<file path="config.mk">
export PLATFORM = asap7
export DESIGN_NAME = ex_hazard_sched
export DESIGN_NICKNAME = d
export VERILOG_FILES = /design/src/rtl/hazard_pkg.sv /design/src/rtl/mc_seq_fsm.sv /design/src/rtl/ex_hazard_sched.sv
export SDC_FILE = /design/constraint.sdc
export NUM_CORES = 1
export LEC_CHECK = 0
export CORE_MARGIN = 1.5
export CORE_UTILIZATION = 35
export CORNER = BC
export DETAILED_ROUTE_END_ITERATION = 7
export DONT_BUFFER_PORTS = 1
export PLACE_DENSITY = 0.52
export SLEW_MARGIN = 20
export SYNTH_ARGS = -nofsm -noshare
export SYNTH_HDL_FRONTEND = slang
export SYNTH_SLANG_ARGS = --single-unit
</file>
<file path="constraint.sdc">
# times in ps, capacitances in fF
create_clock -name clk -period 140 [get_ports clk]
set_input_delay 21 -clock clk [delete_from_list [all_inputs] [get_ports clk]]
set_output_delay 21 -clock clk [all_outputs]
set_load 10 [all_outputs]
</file>
<file path="src/rtl/hazard_pkg.sv">
// Shared encodings for the EX hazard scheduler: forwarding selects,
// sequencer states and the operand forwarding priority rule.
package hazard_pkg;

  localparam logic [1:0] FWD_RF   = 2'b00;
  localparam logic [1:0] FWD_WB   = 2'b01;
  localparam logic [1:0] FWD_MEM  = 2'b10;
  localparam logic [4:0] REG_ZERO = 5'd0;

  typedef enum logic {
    IDLE = 1'b0,
    BUSY = 1'b1
  } mc_state_e;

  // The M-stage result is younger than W, so it wins when both match.
  function automatic logic [1:0] fwd_sel(input logic [4:0] rs,
                                         input logic       regwrite_m,
                                         input logic [4:0] rd_m,
                                         input logic       regwrite_w,
                                         input logic [4:0] rd_w);
    logic [1:0] sel;
    sel = FWD_RF;
    if (rs != REG_ZERO) begin
      if (regwrite_m && (rd_m == rs))      sel = FWD_MEM;
      else if (regwrite_w && (rd_w == rs)) sel = FWD_WB;
    end
    return sel;
  endfunction

endpackage

</file>
<file path="src/rtl/mc_seq_fsm.sv">
// Occupancy sequencer for a multi-cycle EX op: holds the pipeline while the
// op runs, freezes the operand forwarding selects and flags the last cycle.
module mc_seq_fsm #(
  parameter int MC_CYCLES = 4
) (
  input  logic       clk,
  input  logic       rst,
  input  logic       mc_start_i,
  input  logic [1:0] fwd_a_i,
  input  logic [1:0] fwd_b_i,
  output logic       mc_stall_o,
  output logic       mc_last_o,
  output logic       busy_o,
  output logic [1:0] held_a_o,
  output logic [1:0] held_b_o
);
  import hazard_pkg::*;

  localparam int CW = (MC_CYCLES > 2) ? $clog2(MC_CYCLES - 1) : 1;
  localparam logic [CW-1:0] CNT_INIT = (MC_CYCLES > 1) ? CW'(MC_CYCLES - 2) : '0;

  mc_state_e     state_q, state_d;
  logic [CW-1:0] cnt_q, cnt_d;
  logic [1:0]    held_a_q, held_a_d, held_b_q, held_b_d;

  always_ff @(posedge clk or negedge rst) begin
    if (!rst) begin
      state_q  <= IDLE;
      cnt_q    <= '0;
      held_a_q <= FWD_RF;
      held_b_q <= FWD_RF;
    end else begin
      state_q  <= state_d;
      cnt_q    <= cnt_d;
      held_a_q <= held_a_d;
      held_b_q <= held_b_d;
    end
  end

  // Operands are captured in the start cycle; later cycles reuse them.
  always_comb begin
    state_d    = state_q;
    cnt_d      = cnt_q;
    held_a_d   = held_a_q;
    held_b_d   = held_b_q;
    mc_stall_o = 1'b0;
    mc_last_o  = 1'b0;
    if (MC_CYCLES <= 1) begin
      mc_last_o = mc_start_i;
    end else begin
      case (state_q)
        IDLE: begin
          if (mc_start_i) begin
            state_d    = BUSY;
            cnt_d      = CNT_INIT;
            held_a_d   = fwd_a_i;
            held_b_d   = fwd_b_i;
            mc_stall_o = 1'b1;
          end
        end
        BUSY: begin
          if (cnt_q != '0) begin
            cnt_d      = cnt_q - CW'(1);
            mc_stall_o = 1'b1;
          end else begin
            state_d   = IDLE;
            mc_last_o = 1'b1;
          end
        end
        default: state_d = IDLE;
      endcase
    end
  end

  assign busy_o   = (state_q == BUSY);
  assign held_a_o = held_a_q;
  assign held_b_o = held_b_q;

endmodule

</file>
<file path="src/rtl/ex_hazard_sched.sv">
// EX hazard scheduler: forwarding selects, load-use stall, control-flow flush
// and multi-cycle op hold. Optional perf counters under HAZ_PERF_CNT_EN.
module ex_hazard_sched #(
  parameter int MC_CYCLES = 4,
  parameter int CNT_W     = 32
) (
  input  logic             clk,
  input  logic             rst,
  input  logic [4:0]       rs1_d,
  input  logic [4:0]       rs2_d,
  input  logic [4:0]       rs1_e,
  input  logic [4:0]       rs2_e,
  input  logic [4:0]       rd_e,
  input  logic             load_e,
  input  logic             regwrite_m,
  input  logic [4:0]       rd_m,
  input  logic             regwrite_w,
  input  logic [4:0]       rd_w,
  input  logic             pcsrc_e,
  input  logic             mc_start_e,
  output logic [1:0]       forward_a_e,
  output logic [1:0]       forward_b_e,
  output logic             stall_f,
  output logic             stall_d,
  output logic             stall_e,
  output logic             flush_d,
  output logic             flush_e,
  output logic             bubble_m,
  output logic             mc_last,
  output logic [CNT_W-1:0] stall_cnt,
  output logic [CNT_W-1:0] flush_cnt
);
  import hazard_pkg::*;

  logic [1:0] fwd_a, fwd_b, held_a, held_b;
  logic       mc_stall, mc_last_raw, mc_busy, load_use;

  assign fwd_a    = fwd_sel(rs1_e, regwrite_m, rd_m, regwrite_w, rd_w);
  assign fwd_b    = fwd_sel(rs2_e, regwrite_m, rd_m, regwrite_w, rd_w);
  assign load_use = load_e && (rd_e != REG_ZERO) && ((rd_e == rs1_d) || (rd_e == rs2_d));

  mc_seq_fsm #(.MC_CYCLES(MC_CYCLES)) u_mc_seq (
    .clk        (clk),
    .rst        (rst),
    .mc_start_i (mc_start_e),
    .fwd_a_i    (fwd_a),
    .fwd_b_i    (fwd_b),
    .mc_stall_o (mc_stall),
    .mc_last_o  (mc_last_raw),
    .busy_o     (mc_busy),
    .held_a_o   (held_a),
    .held_b_o   (held_b)
  );

  // Controls are gated by reset so they drop immediately, not at the next edge.
  always_comb begin
    forward_a_e = FWD_RF;
    forward_b_e = FWD_RF;
    stall_f     = 1'b0;
    stall_d     = 1'b0;
    stall_e     = 1'b0;
    flush_d     = 1'b0;
    flush_e     = 1'b0;
    bubble_m    = 1'b0;
    mc_last     = 1'b0;
    if (rst) begin
      forward_a_e = mc_busy ? held_a : fwd_a;
      forward_b_e = mc_busy ? held_b : fwd_b;
      mc_last     = mc_last_raw;
      if (mc_stall) begin
        stall_f  = 1'b1;
        stall_d  = 1'b1;
        stall_e  = 1'b1;
        bubble_m = 1'b1;
      end else if (pcsrc_e) begin
        flush_d = 1'b1;
        flush_e = 1'b1;
      end else if (load_use) begin
        stall_f = 1'b1;
        stall_d = 1'b1;
        flush_e = 1'b1;
      end
    end
  end

`ifdef HAZ_PERF_CNT_EN
  logic [CNT_W-1:0] stall_cnt_q, stall_cnt_d, flush_cnt_q, flush_cnt_d;

  always_comb begin
    stall_cnt_d = stall_cnt_q;
    flush_cnt_d = flush_cnt_q;
    if (stall_f && (stall_cnt_q != '1)) stall_cnt_d = stall_cnt_q + CNT_W'(1);
    if (flush_e && (flush_cnt_q != '1)) flush_cnt_d = flush_cnt_q + CNT_W'(1);
  end

  always_ff @(posedge clk or negedge rst) begin
    if (!rst) begin
      stall_cnt_q <= '0;
      flush_cnt_q <= '0;
    end else begin
      stall_cnt_q <= stall_cnt_d;
      flush_cnt_q <= flush_cnt_d;
    end
  end

  assign stall_cnt = stall_cnt_q;
  assign flush_cnt = flush_cnt_q;
`else
  assign stall_cnt = '0;
  assign flush_cnt = '0;
`endif

endmodule

</file>
<file path="asap7_excerpts/config.mk">
# Excerpt of asap7/config.mk
# The design's config.mk overrides what is set with ?=.
export DONT_USE_CELLS          = *x1p*_ASAP7* *xp*_ASAP7*
export DONT_USE_CELLS          += SDF* ICG*
export IO_PLACER_H             ?= M4
export IO_PLACER_V             ?= M5
export MIN_ROUTING_LAYER       ?= M2
export MIN_CLK_ROUTING_LAYER   ?= M4
export MAX_ROUTING_LAYER       ?= M7
</file>
<file path="asap7_excerpts/tech.lef">
# Excerpt of asap7/lef/asap7_tech_1x_201209.lef
LAYER M1
  TYPE ROUTING ;
  DIRECTION VERTICAL ;
  PITCH 0.036 ;
  WIDTH 0.018 ;
END M1
LAYER M2
  TYPE ROUTING ;
  DIRECTION HORIZONTAL ;
  WIDTH 0.018 ;
  PITCH 0.045 0.036 ;
END M2
LAYER M3
  TYPE ROUTING ;
  DIRECTION VERTICAL ;
  PITCH 0.036 ;
  WIDTH 0.018 ;
END M3
LAYER M4
  TYPE ROUTING ;
  DIRECTION HORIZONTAL ;
  PITCH 0.048 ;
  WIDTH 0.024 ;
END M4
LAYER M5
  TYPE ROUTING ;
  DIRECTION VERTICAL ;
  PITCH 0.048 ;
  WIDTH 0.024 ;
END M5
LAYER M6
  TYPE ROUTING ;
  DIRECTION HORIZONTAL ;
  PITCH 0.064 ;
  WIDTH 0.032 ;
END M6
LAYER M7
  TYPE ROUTING ;
  DIRECTION VERTICAL ;
  PITCH 0.064 ;
  WIDTH 0.032 ;
  TYPE ROUTING ;
  DIRECTION VERTICAL ;
END M7
# Excerpt of asap7/lef/asap7sc7p5t_28_R_1x_220121a.lef
SITE asap7sc7p5t
  CLASS CORE ;
  SIZE 0.054 BY 0.270 ;
END asap7sc7p5t
</file>
<file path="asap7_excerpts/setRC.tcl">
# Excerpt of asap7/setRC.tcl
# kohm/um and fF/um, for estimates until the routed wires are extracted.
set_layer_rc -layer M2 -resistance 4.62311E-02 -capacitance 1.84542E-01
set_layer_rc -layer M3 -resistance 3.63251E-02 -capacitance 1.53955E-01
set_layer_rc -layer M4 -resistance 2.03083E-02 -capacitance 1.89434E-01
set_layer_rc -layer M5 -resistance 1.93005E-02 -capacitance 1.71593E-01
set_layer_rc -layer M6 -resistance 1.18619E-02 -capacitance 1.76146E-01
set_layer_rc -layer M7 -resistance 1.25311E-02 -capacitance 1.47030E-01
set_wire_rc -signal -resistance 3.23151E-02 -capacitance 1.73323E-01
set_wire_rc -clock -resistance 5.13971E-02 -capacitance 1.44549E-01
</file>
<file path="asap7_excerpts/cells.lib">
/* Parts of the Liberty data used for synthesis and timing (excerpt, values as in the source). It
   holds, for a selection of cell families, the type with the most instances after synthesis. It
   also covers part of the worst setup path after layout. Some of that path's arcs have their delay
   table, with only the index points near the path's slews and loads. Where several tables fit an
   arc's edges, the slowest sets its delay; tables that set no delay on this path are left out.
   Further tables are examples, with their first few index points only. All files have the units and
   conditions of the first. Everything else is left out. */
/* asap7/lib/NLDM/asap7sc7p5t_AO_RVT_FF_nldm_211120.lib.gz */
library (asap7sc7p5t_AO_RVT_FF_nldm_211120) {
  delay_model : table_lookup;
  capacitive_load_unit (1,ff);
  leakage_power_unit : "1pW";
  time_unit : "1ps";
  voltage_unit : "1V";
  input_threshold_pct_fall : 50;
  input_threshold_pct_rise : 50;
  nom_temperature : 0;
  nom_voltage : 0.77;
  output_threshold_pct_fall : 50;
  output_threshold_pct_rise : 50;
  slew_lower_threshold_pct_fall : 10;
  slew_lower_threshold_pct_rise : 10;
  slew_upper_threshold_pct_fall : 90;
  slew_upper_threshold_pct_rise : 90;
  operating_conditions (PVT_0P77V_0C) {
    process : 1;
    temperature : 0;
    voltage : 0.77;
  }
  lu_table_template (delay_template_7x7_x1) {
    variable_1 : input_net_transition;
    variable_2 : total_output_net_capacitance;
  }
  cell (AO21x2_ASAP7_75t_R) {
    area : 0.10206;
    pin (Y) {
      direction : output;
      function : "(A1 * A2) + (B)";
      max_capacitance : 92.16;
      timing () {
        related_pin : "B";
        timing_sense : positive_unate;
        timing_type : combinational;
        when : "(!A1 * A2)";
        cell_rise (delay_template_7x7_x1) {
          index_1 ("5, 10");
          index_2 ("1.44, 2.88");
          values ( \
            "11.8225, 14.0856", \
            "13.3961, 15.6574" \
          );
        }
      }
    }
    pin (A1) {
      direction : input;
      capacitance : 0.619635;
    }
    pin (A2) {
      direction : input;
      capacitance : 0.635558;
    }
    pin (B) {
      direction : input;
      capacitance : 0.635811;
    }
  }
}
/* asap7/lib/NLDM/asap7sc7p5t_INVBUF_RVT_FF_nldm_220122.lib.gz */
library (asap7sc7p5t_INVBUF_RVT_FF_nldm_211120) {
  lu_table_template (delay_template_7x7_x1) {
    variable_1 : input_net_transition;
    variable_2 : total_output_net_capacitance;
  }
  power_lut_template (power_template_7x7_x1) {
    variable_1 : input_transition_time;
    variable_2 : total_output_net_capacitance;
  }
  cell (BUFx12f_ASAP7_75t_R) {
    area : 0.26244;
    pin (Y) {
      direction : output;
      function : "A";
      max_capacitance : 368.64;
      timing () {
        related_pin : "A";
        timing_sense : positive_unate;
        timing_type : combinational;
        cell_rise (delay_template_7x7_x1) {
          index_1 ("10, 20");
          index_2 ("11.52, 23.04, 46.08");
          values ( \
            "15.1454, 18.3575, 24.2125", \
            "17.655, 20.8807, 26.7487" \
          );
        }
      }
    }
    pin (A) {
      direction : input;
      capacitance : 2.60175;
    }
  }
  cell (BUFx2_ASAP7_75t_R) {
    area : 0.0729;
    leakage_power () {
      value : 86.9786;
    }
    pin (Y) {
      direction : output;
      function : "A";
      max_capacitance : 92.16;
      internal_power () {
        related_pin : "A";
        rise_power (power_template_7x7_x1) {
          index_1 ("5, 10");
          index_2 ("1.44, 2.88, 5.76");
          values ( \
            "0.225307, 0.235589, 0.246502", \
            "0.218563, 0.227516, 0.237905" \
          );
        }
      }
    }
    pin (A) {
      direction : input;
      capacitance : 0.577042;
    }
  }
  cell (INVx1_ASAP7_75t_R) {
    area : 0.04374;
    leakage_power () {
      value : 32.6162;
    }
    pin (Y) {
      direction : output;
      function : "!A";
      max_capacitance : 46.08;
    }
    pin (A) {
      direction : input;
      capacitance : 0.683716;
    }
  }
}
/* asap7/lib/NLDM/asap7sc7p5t_SIMPLE_RVT_FF_nldm_211120.lib.gz */
library (asap7sc7p5t_SIMPLE_RVT_FF_nldm_250407) {
  lu_table_template (delay_template_7x7) {
    variable_1 : input_net_transition;
    variable_2 : total_output_net_capacitance;
  }
  cell (AND2x4_ASAP7_75t_R) {
    area : 0.1458;
    pin (Y) {
      direction : output;
      function : "(A * B)";
      max_capacitance : 184.32;
      timing () {
        related_pin : "A";
        timing_sense : positive_unate;
        timing_type : combinational;
        cell_rise (delay_template_7x7) {
          index_1 ("10, 20");
          index_2 ("2.88, 5.76");
          values ( \
            "15.1338, 17.6328", \
            "16.8354, 19.3491" \
          );
        }
        cell_fall (delay_template_7x7) {
          index_1 ("10, 20, 40");
          index_2 ("2.88, 5.76, 11.52");
          values ( \
            "15.9704, 18.202, 22.021", \
            "19.2737, 21.5035, 25.3264", \
            "24.3851, 26.717, 30.6194" \
          );
        }
      }
    }
    pin (A) {
      direction : input;
      capacitance : 1.12829;
    }
    pin (B) {
      direction : input;
      capacitance : 1.0873;
    }
  }
  cell (XNOR2x2_ASAP7_75t_R) {
    area : 0.16038;
    cell_leakage_power : 154.365;
    leakage_power () {
      value : 154.365;
    }
    pin (Y) {
      direction : output;
      function : "(A * B) + (!A * !B)";
      max_capacitance : 92.16;
    }
    pin (A) {
      direction : input;
      capacitance : 1.08224;
    }
    pin (B) {
      direction : input;
      capacitance : 1.01434;
    }
  }
}
/* asap7/lib/NLDM/asap7sc7p5t_SEQ_RVT_FF_nldm_220123.lib */
library (asap7sc7p5t_SEQ_RVT_FF_nldm_220123) {
  lu_table_template (delay_template_7x7) {
    variable_1 : input_net_transition;
    variable_2 : total_output_net_capacitance;
  }
  cell (DFFASRHQNx1_ASAP7_75t_R) {
    area : 0.37908;
    pin (QN) {
      direction : output;
      function : "IQN";
      max_capacitance : 46.08;
      timing () {
        related_pin : "CLK";
        timing_sense : non_unate;
        timing_type : rising_edge;
        cell_fall (delay_template_7x7) {
          index_1 ("10, 20");
          index_2 ("2.88, 5.76, 11.52");
          values ( \
            "48.2945, 57.9249, 73.4601", \
            "51.0991, 60.73, 76.2625" \
          );
        }
      }
    }
    pin (CLK) {
      direction : input;
      capacitance : 0.503152;
    }
    pin (D) {
      direction : input;
      capacitance : 0.623429;
    }
    pin (RESETN) {
      direction : input;
      capacitance : 0.802909;
    }
    pin (SETN) {
      direction : input;
      capacitance : 1.16446;
    }
    ff (IQN,IQNN) {
      clear : "!SETN";
      clocked_on : "CLK";
      next_state : "!D";
      preset : "!RESETN";
    }
  }
}
</file>
**After elaboration in Yosys (flattened, before gate mapping)**

Cells that the tools add are included.

- Memory bits (read-only): 0
- Bits in latches: 0
- Register bits: 7
- Output and inout bits: 75
- Input bits: 42
- Memories: 0
- Memory bits (writable): 0
- Logic and storage cells: 58

- Bitwise gates (word level): 1
- Magnitude comparators: 0
- Muxes and demuxes: 31
- Equality and inequality tests: 8
- Reductions and logical operators: 13
- Shift operators: 0
- $add $sub $neg: 1
- $mul: 0
- Div/mod/pow operators: 0

Operators with widths:

| kind | number |
|---|---|
| 5-bit equality test | 6 |
| 2-bit two-way mux | 10 |
| 1-bit two-way mux | 19 |
| 5-bit nonzero test | 3 |
| 1-bit logical AND | 6 |
| 2-bit inequality test, second input constant | 2 |
| 2-bit case mux with 2 select lines | 1 |
| 2-bit AND reduction | 2 |
| 1-bit case mux with 2 select lines | 1 |
| 2-bit nonzero test | 1 |
| 2-bit by 1-bit subtractor with 2-bit output, second input constant | 1 |
| 1-bit logical OR | 1 |
| 1-bit NOT | 1 |

**Logic depth before layout (Yosys ltp)**

- Depth after elaboration: 7
- Gate-level depth with buffers: 6
- Gate-level depth less buffers: 5

**Modules after synthesis**

From an unflattened synthesis, not the netlist that was laid out.

- Cells, all modules: 169
- Area, all modules: 18.517 um2

Modules (own cells, without submodules):

| module | area an instance (um2) | times used | cells each | seq. area each (um2) |
|---|---|---|---|---|
| ex_hazard_sched | 13.647 | 1 | 137 | 0.000 |
| mc_seq_fsm | 4.870 | 1 | 32 | 2.654 |

**Worst setup path after synthesis**

No wires, ideal clock.

- Kind: reg-to-output
- Start: reg u_mc_seq.state_q (netlist: u_mc_seq.busy_o)
- End: out stall_f
- Stages on the path, launching flop included: 7
- Buffers on the path: 2
- Setup slack: -71.9 ps
- Required time: 119.0 ps
- Data arrival time: 190.9 ps
- Cell sequence: DFFASRHQNx1 -> BUFx3 -> NOR2x1 -> AOI21x1 -> AND2x4 -> AO21x1 -> BUFx2

- Cells in the longest elaborated chain, start to end: 4

RTL lines:

| item | RTL line | source |
|---|---|---|
| start: declaration | mc_seq_fsm.sv:22 | `mc_state_e state_q, state_d;` |
| start signal: assignment | mc_seq_fsm.sv:33 | `state_q <= state_d;` |
| 1-bit NOT (no source line) | n/a |  |
| 1-bit case mux with 2 select lines (*) | mc_seq_fsm.sv:51 | `case (state_q)` |
| named net mc_stall | ex_hazard_sched.sv:36 | `logic mc_stall, mc_last_raw, mc_busy, load_use;` |
| 1-bit two-way mux (*) (2 in series) | n/a |  |
| end: declaration | ex_hazard_sched.sv:23 | `output logic stall_f,` |

Mark *: on every way through the listed nets, which the timed path passes. The rest lies on a longest branch.

**Worst setup path in the final report**

- Start: reg u_mc_seq.state_q (netlist: u_mc_seq.busy_o)
- End: out stall_d

- Cells in the longest elaborated chain, start to end: 4

RTL lines:

| item | RTL line | source |
|---|---|---|
| 1-bit NOT (no source line) | n/a |  |
| 1-bit case mux with 2 select lines (*) | mc_seq_fsm.sv:51 |  |
| named net mc_stall | ex_hazard_sched.sv:36 |  |
| 1-bit two-way mux (*) | ex_hazard_sched.sv:70 | `if (mc_stall) begin` |
| 1-bit two-way mux (*) | ex_hazard_sched.sv:66 | `if (rst) begin` |
| end: declaration | ex_hazard_sched.sv:24 | `output logic stall_d,` |

Marks and branches as above.

**The excerpt's cells in the synthesized netlist**

Instances and area:

| cell type | number | area (um2) |
|---|---|---|
| BUFx2 | 66 | 4.811 |
| INVx1 | 12 | 0.525 |
| XNOR2x2 | 11 | 1.764 |
| DFFASRHQNx1 | 7 | 2.654 |
| AND2x4 | 1 | 0.146 |
| types not in the excerpt (24) | 73 | 8.179 |
| total | 170 | 18.079 |

**Cell delays on the worst setup path of the routed design**

Extracted parasitics: loads include the wires, and delays are computed at the effective capacitance, not at the whole load.

- Kind: reg-to-output
- Clock arrival at the launching flip-flop: 27.0 ps

Arcs:

| cell type | timing arc | transitions | input wire delay (ps) | input slew (ps) | output load (fF) | cell delay (ps) | arrival at the output (ps) |
|---|---|---|---|---|---|---|---|
| DFFASRHQNx1 | CLK->QN | rise->fall | 0.0 | 10.6 | 4.19 | 52.6 | 79.6 |
| AND2x4 | A->Y | fall->fall | 0.3 | 34.7 | 2.01 | 22.3 | 102.3 |
| AOI21x1 | B->Y | fall->rise | 0.2 | 6.9 | 1.99 | 11.4 | 113.8 |
| AND2x4 | A->Y | rise->rise | 0.1 | 18.0 | 1.72 | 15.4 | 129.4 |
| AO21x2 | B->Y | rise->rise | 0.2 | 6.7 | 2.72 | 14.3 | 143.9 |
| BUFx12f | A->Y | rise->rise | 0.2 | 12.4 | 20.26 | 17.0 | 161.1 |

- Data arrival time: 163.7 ps
- Required time: 119.0 ps
- Setup slack: -44.7 ps

==> impl_summary.txt <==
----------------------------------------------------
[Placed design]
  Port Buffer Count ... 0
  Worst slack at placement ... -16.0 ps
  GP Congestion ... around 0.55
  Area after DPL ... between 15 and 20 um^2
  Detailed Place HPWL ... 424 um

[Cells and area]
  Number of antenna repair diodes ... 0
  Number of nets in the layout ... 237
  Fraction of layout cells with a size suffix above 1 ... 34.5%
  Fill cells ... 290
  Post-route core utilization ... 42.2%
  Signed area change from the synthesized netlist to the final layout ... 16.8%
  Post-layout instance area ... between 20 and 25 um^2

[Floorplanning]
  Area of the die ... just over 100 um^2
  Die extent in x ... just over 10 um
  IO Pins ... 117
  Die height ... 10.2 um
  Site Rows ... 26
  Core box area ... 50.0 um^2
  Initial core utilization ... 36.1%

[Min path]
  Classification of the worst-slack hold path ... input pin to asynchronous set/reset pin

[Synth]
  Post-synthesis sequential area ratio ... 14.7%
  Number of instances in the synthesized netlist ... 170
  Post-synthesis sequential element count ... 7
  Basic-gate share of the synthesized area counting and, or, nand and nor cells ... about a fifth
  Cell with the most instances after synthesis ... BUFx2
  Cell variety after synth ... 29
  Cell types with the highest counts after synthesis ... BUFx2 (66), INVx1 (12), XNOR2x2 (11), XOR2x2 (11), NAND2x1 (8)
  Combinational family with the most area after synthesis ... buffers and inverters
  Yosys warning count ... 1
  Adder and majority cell fraction of the synthesized area ... 0%
  Portion of synthesized cell area occupied by the leading cell type ... 26.6%
  Top FF cell, synth ... DFFASRHQNx1
  Leading area contributor after synthesis ... BUFx2
  Mean cell area of the mapped netlist ... ~0.11 um^2
  XOR/XNOR Fraction of Synth Area ... 22.4%
  Ranking of synthesized cells by area ... BUFx2 (27%), DFFASRHQNx1 (15%), XNOR2x2 (9.8%), XOR2x2 (9.8%), NAND2x1 (3.9%)
  Ys async rst share ... between 90% and 100%
  Post-synthesis compound-gate area fraction ... 13.5%
  Synthesized area ... 18.1 um^2

[Global routing]
  Via count of the first global-routing pass ... around 1,400
  First-pass GRT wire length ... between 600 and 700 um
  GRT Util Overall ... about 5.4%
  Leftover overflow at the end of global routing ... 0
  Maximum number of pins on one net before global-route repair ... 10

[Outcome]
  Violations in the final reports ... setup timing
  Result of the run ... finished, violations left

[Setup path]
  Highest-delay cell along the critical path ... DFFASRHQNx1
  Crit path required time ... 119 ps
  Crit-path cells ... AND2x4 > AOI21x1 > AND2x4 > AO21x2 > BUFx12f
  Number of buffer and inverter stages on the critical path ... 1
  Longest individual stage delay on the worst path ... 53 ps
  Critical path startpoint category ... flip-flop
  Highest fanout seen on the critical path ... 3
  Critical Path AT ... 164 ps
  Setup crit end kind ... primary output
  Kind of cell adding the most delay to the critical path ... flip-flops
  Type of the worst setup path ... flip-flop to primary output
  Cell type with the highest occurrence count on the critical path ... AND2x4

[Timing]
  Relative slew margins ... approximately nine tenths
  Total setup violations reported at the end of the flow ... 16
  Min setup slack post-route ... -44.7 ps
  Final count of hold timing violations ... 0
  Max-slew violation count ... 0
  Final setup skew ... between 1.5 and 2 ps
  Period utilization ... 132%
  Tmin final ... approximately 180 ps
  Slew @ Worst Pin ... 38.0 ps
  Fmax achieved ... 5420 MHz
  RSZ-0062 raised after global routing ... true

[Route]
  Wire length after detailed routing ... 467 um
  WL M2 ... 116 um
  Overall via count from detail_route ... 1,277
  Post-route DRC violation count ... 0
  Post-route ant nets ... 0
  Average via count per standard cell ... 5.19
  Initial drt markers ... 5
  Average detailed-routed wire length per instance ... 1.90 um
  Routed length on M3 ... 218 um
  Routed length on M4 ... 71 um
  Number of iterations in the first detailed-routing pass ... 3

[Power and ir drop]
  Cell-internal power ... 0.437 mW
  Combinational share of power ... 76.1%
  Switching share of power ... 52.5%
  Worst supply voltage drop on vdd ... 0.00524 V
  Areal power density over the cells ... 43,500 nW/um^2
  Cell leakage power ... 12.0 nW
  Switching power summed over all nets ... 0.482 mW
  Sequential share of power ... around 17%
  Clock Power Share ... 7.2%

[CTS]
  Sink count of the clock tree ... 7
  TritonCTS clock tree ... built
  Number of buffers on the longest clock path ... 2
  Clock root buffer ... BUFx2
  CTS H-tree depth ... 1
  Reg clk slew, reported paths ... 12 ps
  Later-pin clock latency in the skew report ... approximately 28 ps
  Total clock buffers created by CTS ... 3

[Flow run]
  Max-cap violations ... 0

----------------------------------------------------
[registers in the layout (all words and copies together) (netlist names)]
register	cells
u_mc_seq.busy_o	1
u_mc_seq.cnt_q	2
u_mc_seq.held_a_o	2
u_mc_seq.held_b_o	2
[per-stage QoR]
step / instances / setup TNS (ps) / hold slack (ps) / power (mW)
detailed placement: 235 / -147 / 4.50 / 0.724
global placement: 235 / -130 / 4.51 / 0.720
CTS: 246 / -505 / 1.81 / 0.903
floorplan: 239 / -113 / 4.10 / 0.703
finish: 246 / -503 / 0.973 / 0.919
global route: 246 / -582 / 1.56 / 0.945
[logic make-up after synthesis]
group | count (synthesis)
simple gates | 36
flops | 7
buf+inv | 79
other cells | 2
xor+xnor | 25
compound gates | 21
[power by group through the flow]
stage | combinational, mW | clock, mW | sequential (mW)
after floorplan | 0.560 | 0 | 0.143
after global placement | 0.572 | 0 | 0.147
after detailed placement | 0.575 | 0 | 0.148
after CTS | 0.687 | 0.0671 | 0.149
after global routing | 0.720 | 0.0707 | 0.155
final | 0.699 | 0.0663 | 0.153
[placed cells by master, fill, tap and decap left out, drive strengths merged]
| cell type | instances |
|---|---|
| OR5 | 3 |
| OR4 | 3 |
| TIELO | 64 |
| AO22 | 4 |
| NOR2 | 7 |
| AOI22 | 2 |
| XNOR2 | 13 |
| OR2 | 1 |
| OAI21 | 3 |
| AND2 | 5 |
| NAND2 | 8 |
| AOI21 | 2 |
| OA21 | 4 |
| BUF | 22 |
| DFFASRHQN | 7 |
| AO21 | 5 |
| AND5 | 2 |
| TIEHI | 7 |
| XOR2 | 12 |
| AND4 | 2 |
| INV | 12 |
| OR3 | 1 |
| AND3 | 4 |
| OA222 | 1 |
[path summary, 6_finish.rpt]
check	startpoint	to	slack [ps]	cells after the start
worst max-delay path	u_mc_seq.busy_o	stall_d	-45	5
worst min-delay path	rst	u_mc_seq.held_b_o[1]	1	2
worst max register to register	u_mc_seq.busy_o	u_mc_seq.held_b_o[0]	-15	6
worst min register to register	u_mc_seq.held_a_o[0]	u_mc_seq.held_a_o[0]	47	2
max in group asynchronous	rst	u_mc_seq.held_a_o[0]	126	2
min in group clk	mc_start_e	u_mc_seq.held_a_o[1]	8	2
[worst reg2reg max path, stage by stage (launching register included)]
cell and delay [ps]:
DFFASRHQNx1 52, BUFx3 23, BUFx6f 15, BUFx6f 12, NAND2x2 12, NAND2x1 13
OA21x2 16
[cell type report]
class,instances,area [um^2],share of cell area [%]
repair buffers,18,2.29,10.8
well taps,52,1.52,7.18
clock buffers,4,0.292,1.38
tie cells,71,3.11,14.7
flip-flops and latches,7,2.65,12.6
multi-input cells,82,10.7,50.8
inverters,12,0.539,2.56
[what timing repair did]
item / CTS / global route
gates resized for setup: 12 / 5
endpoints found under the hold margin: 8 / 0
pin swaps: 9 / 9
setup buffers: 4 / 1
setup endpoints to repair: 16 / 16
hold buffers: 3 / 0
[metal layers]
metal | up-vias | global-route usage, % | part of all wire [%]
M7 | - | 0 | 0
M2 | 587 | 7.76 | 25
M6 | 0 | 0 | 0
M4 | 76 | 4.01 | 15
M1 | 459 | - | -
M5 | 0 | 3.32 | 13
M3 | 155 | 11.3 | 47
Power figures use the tool's default switching activity.
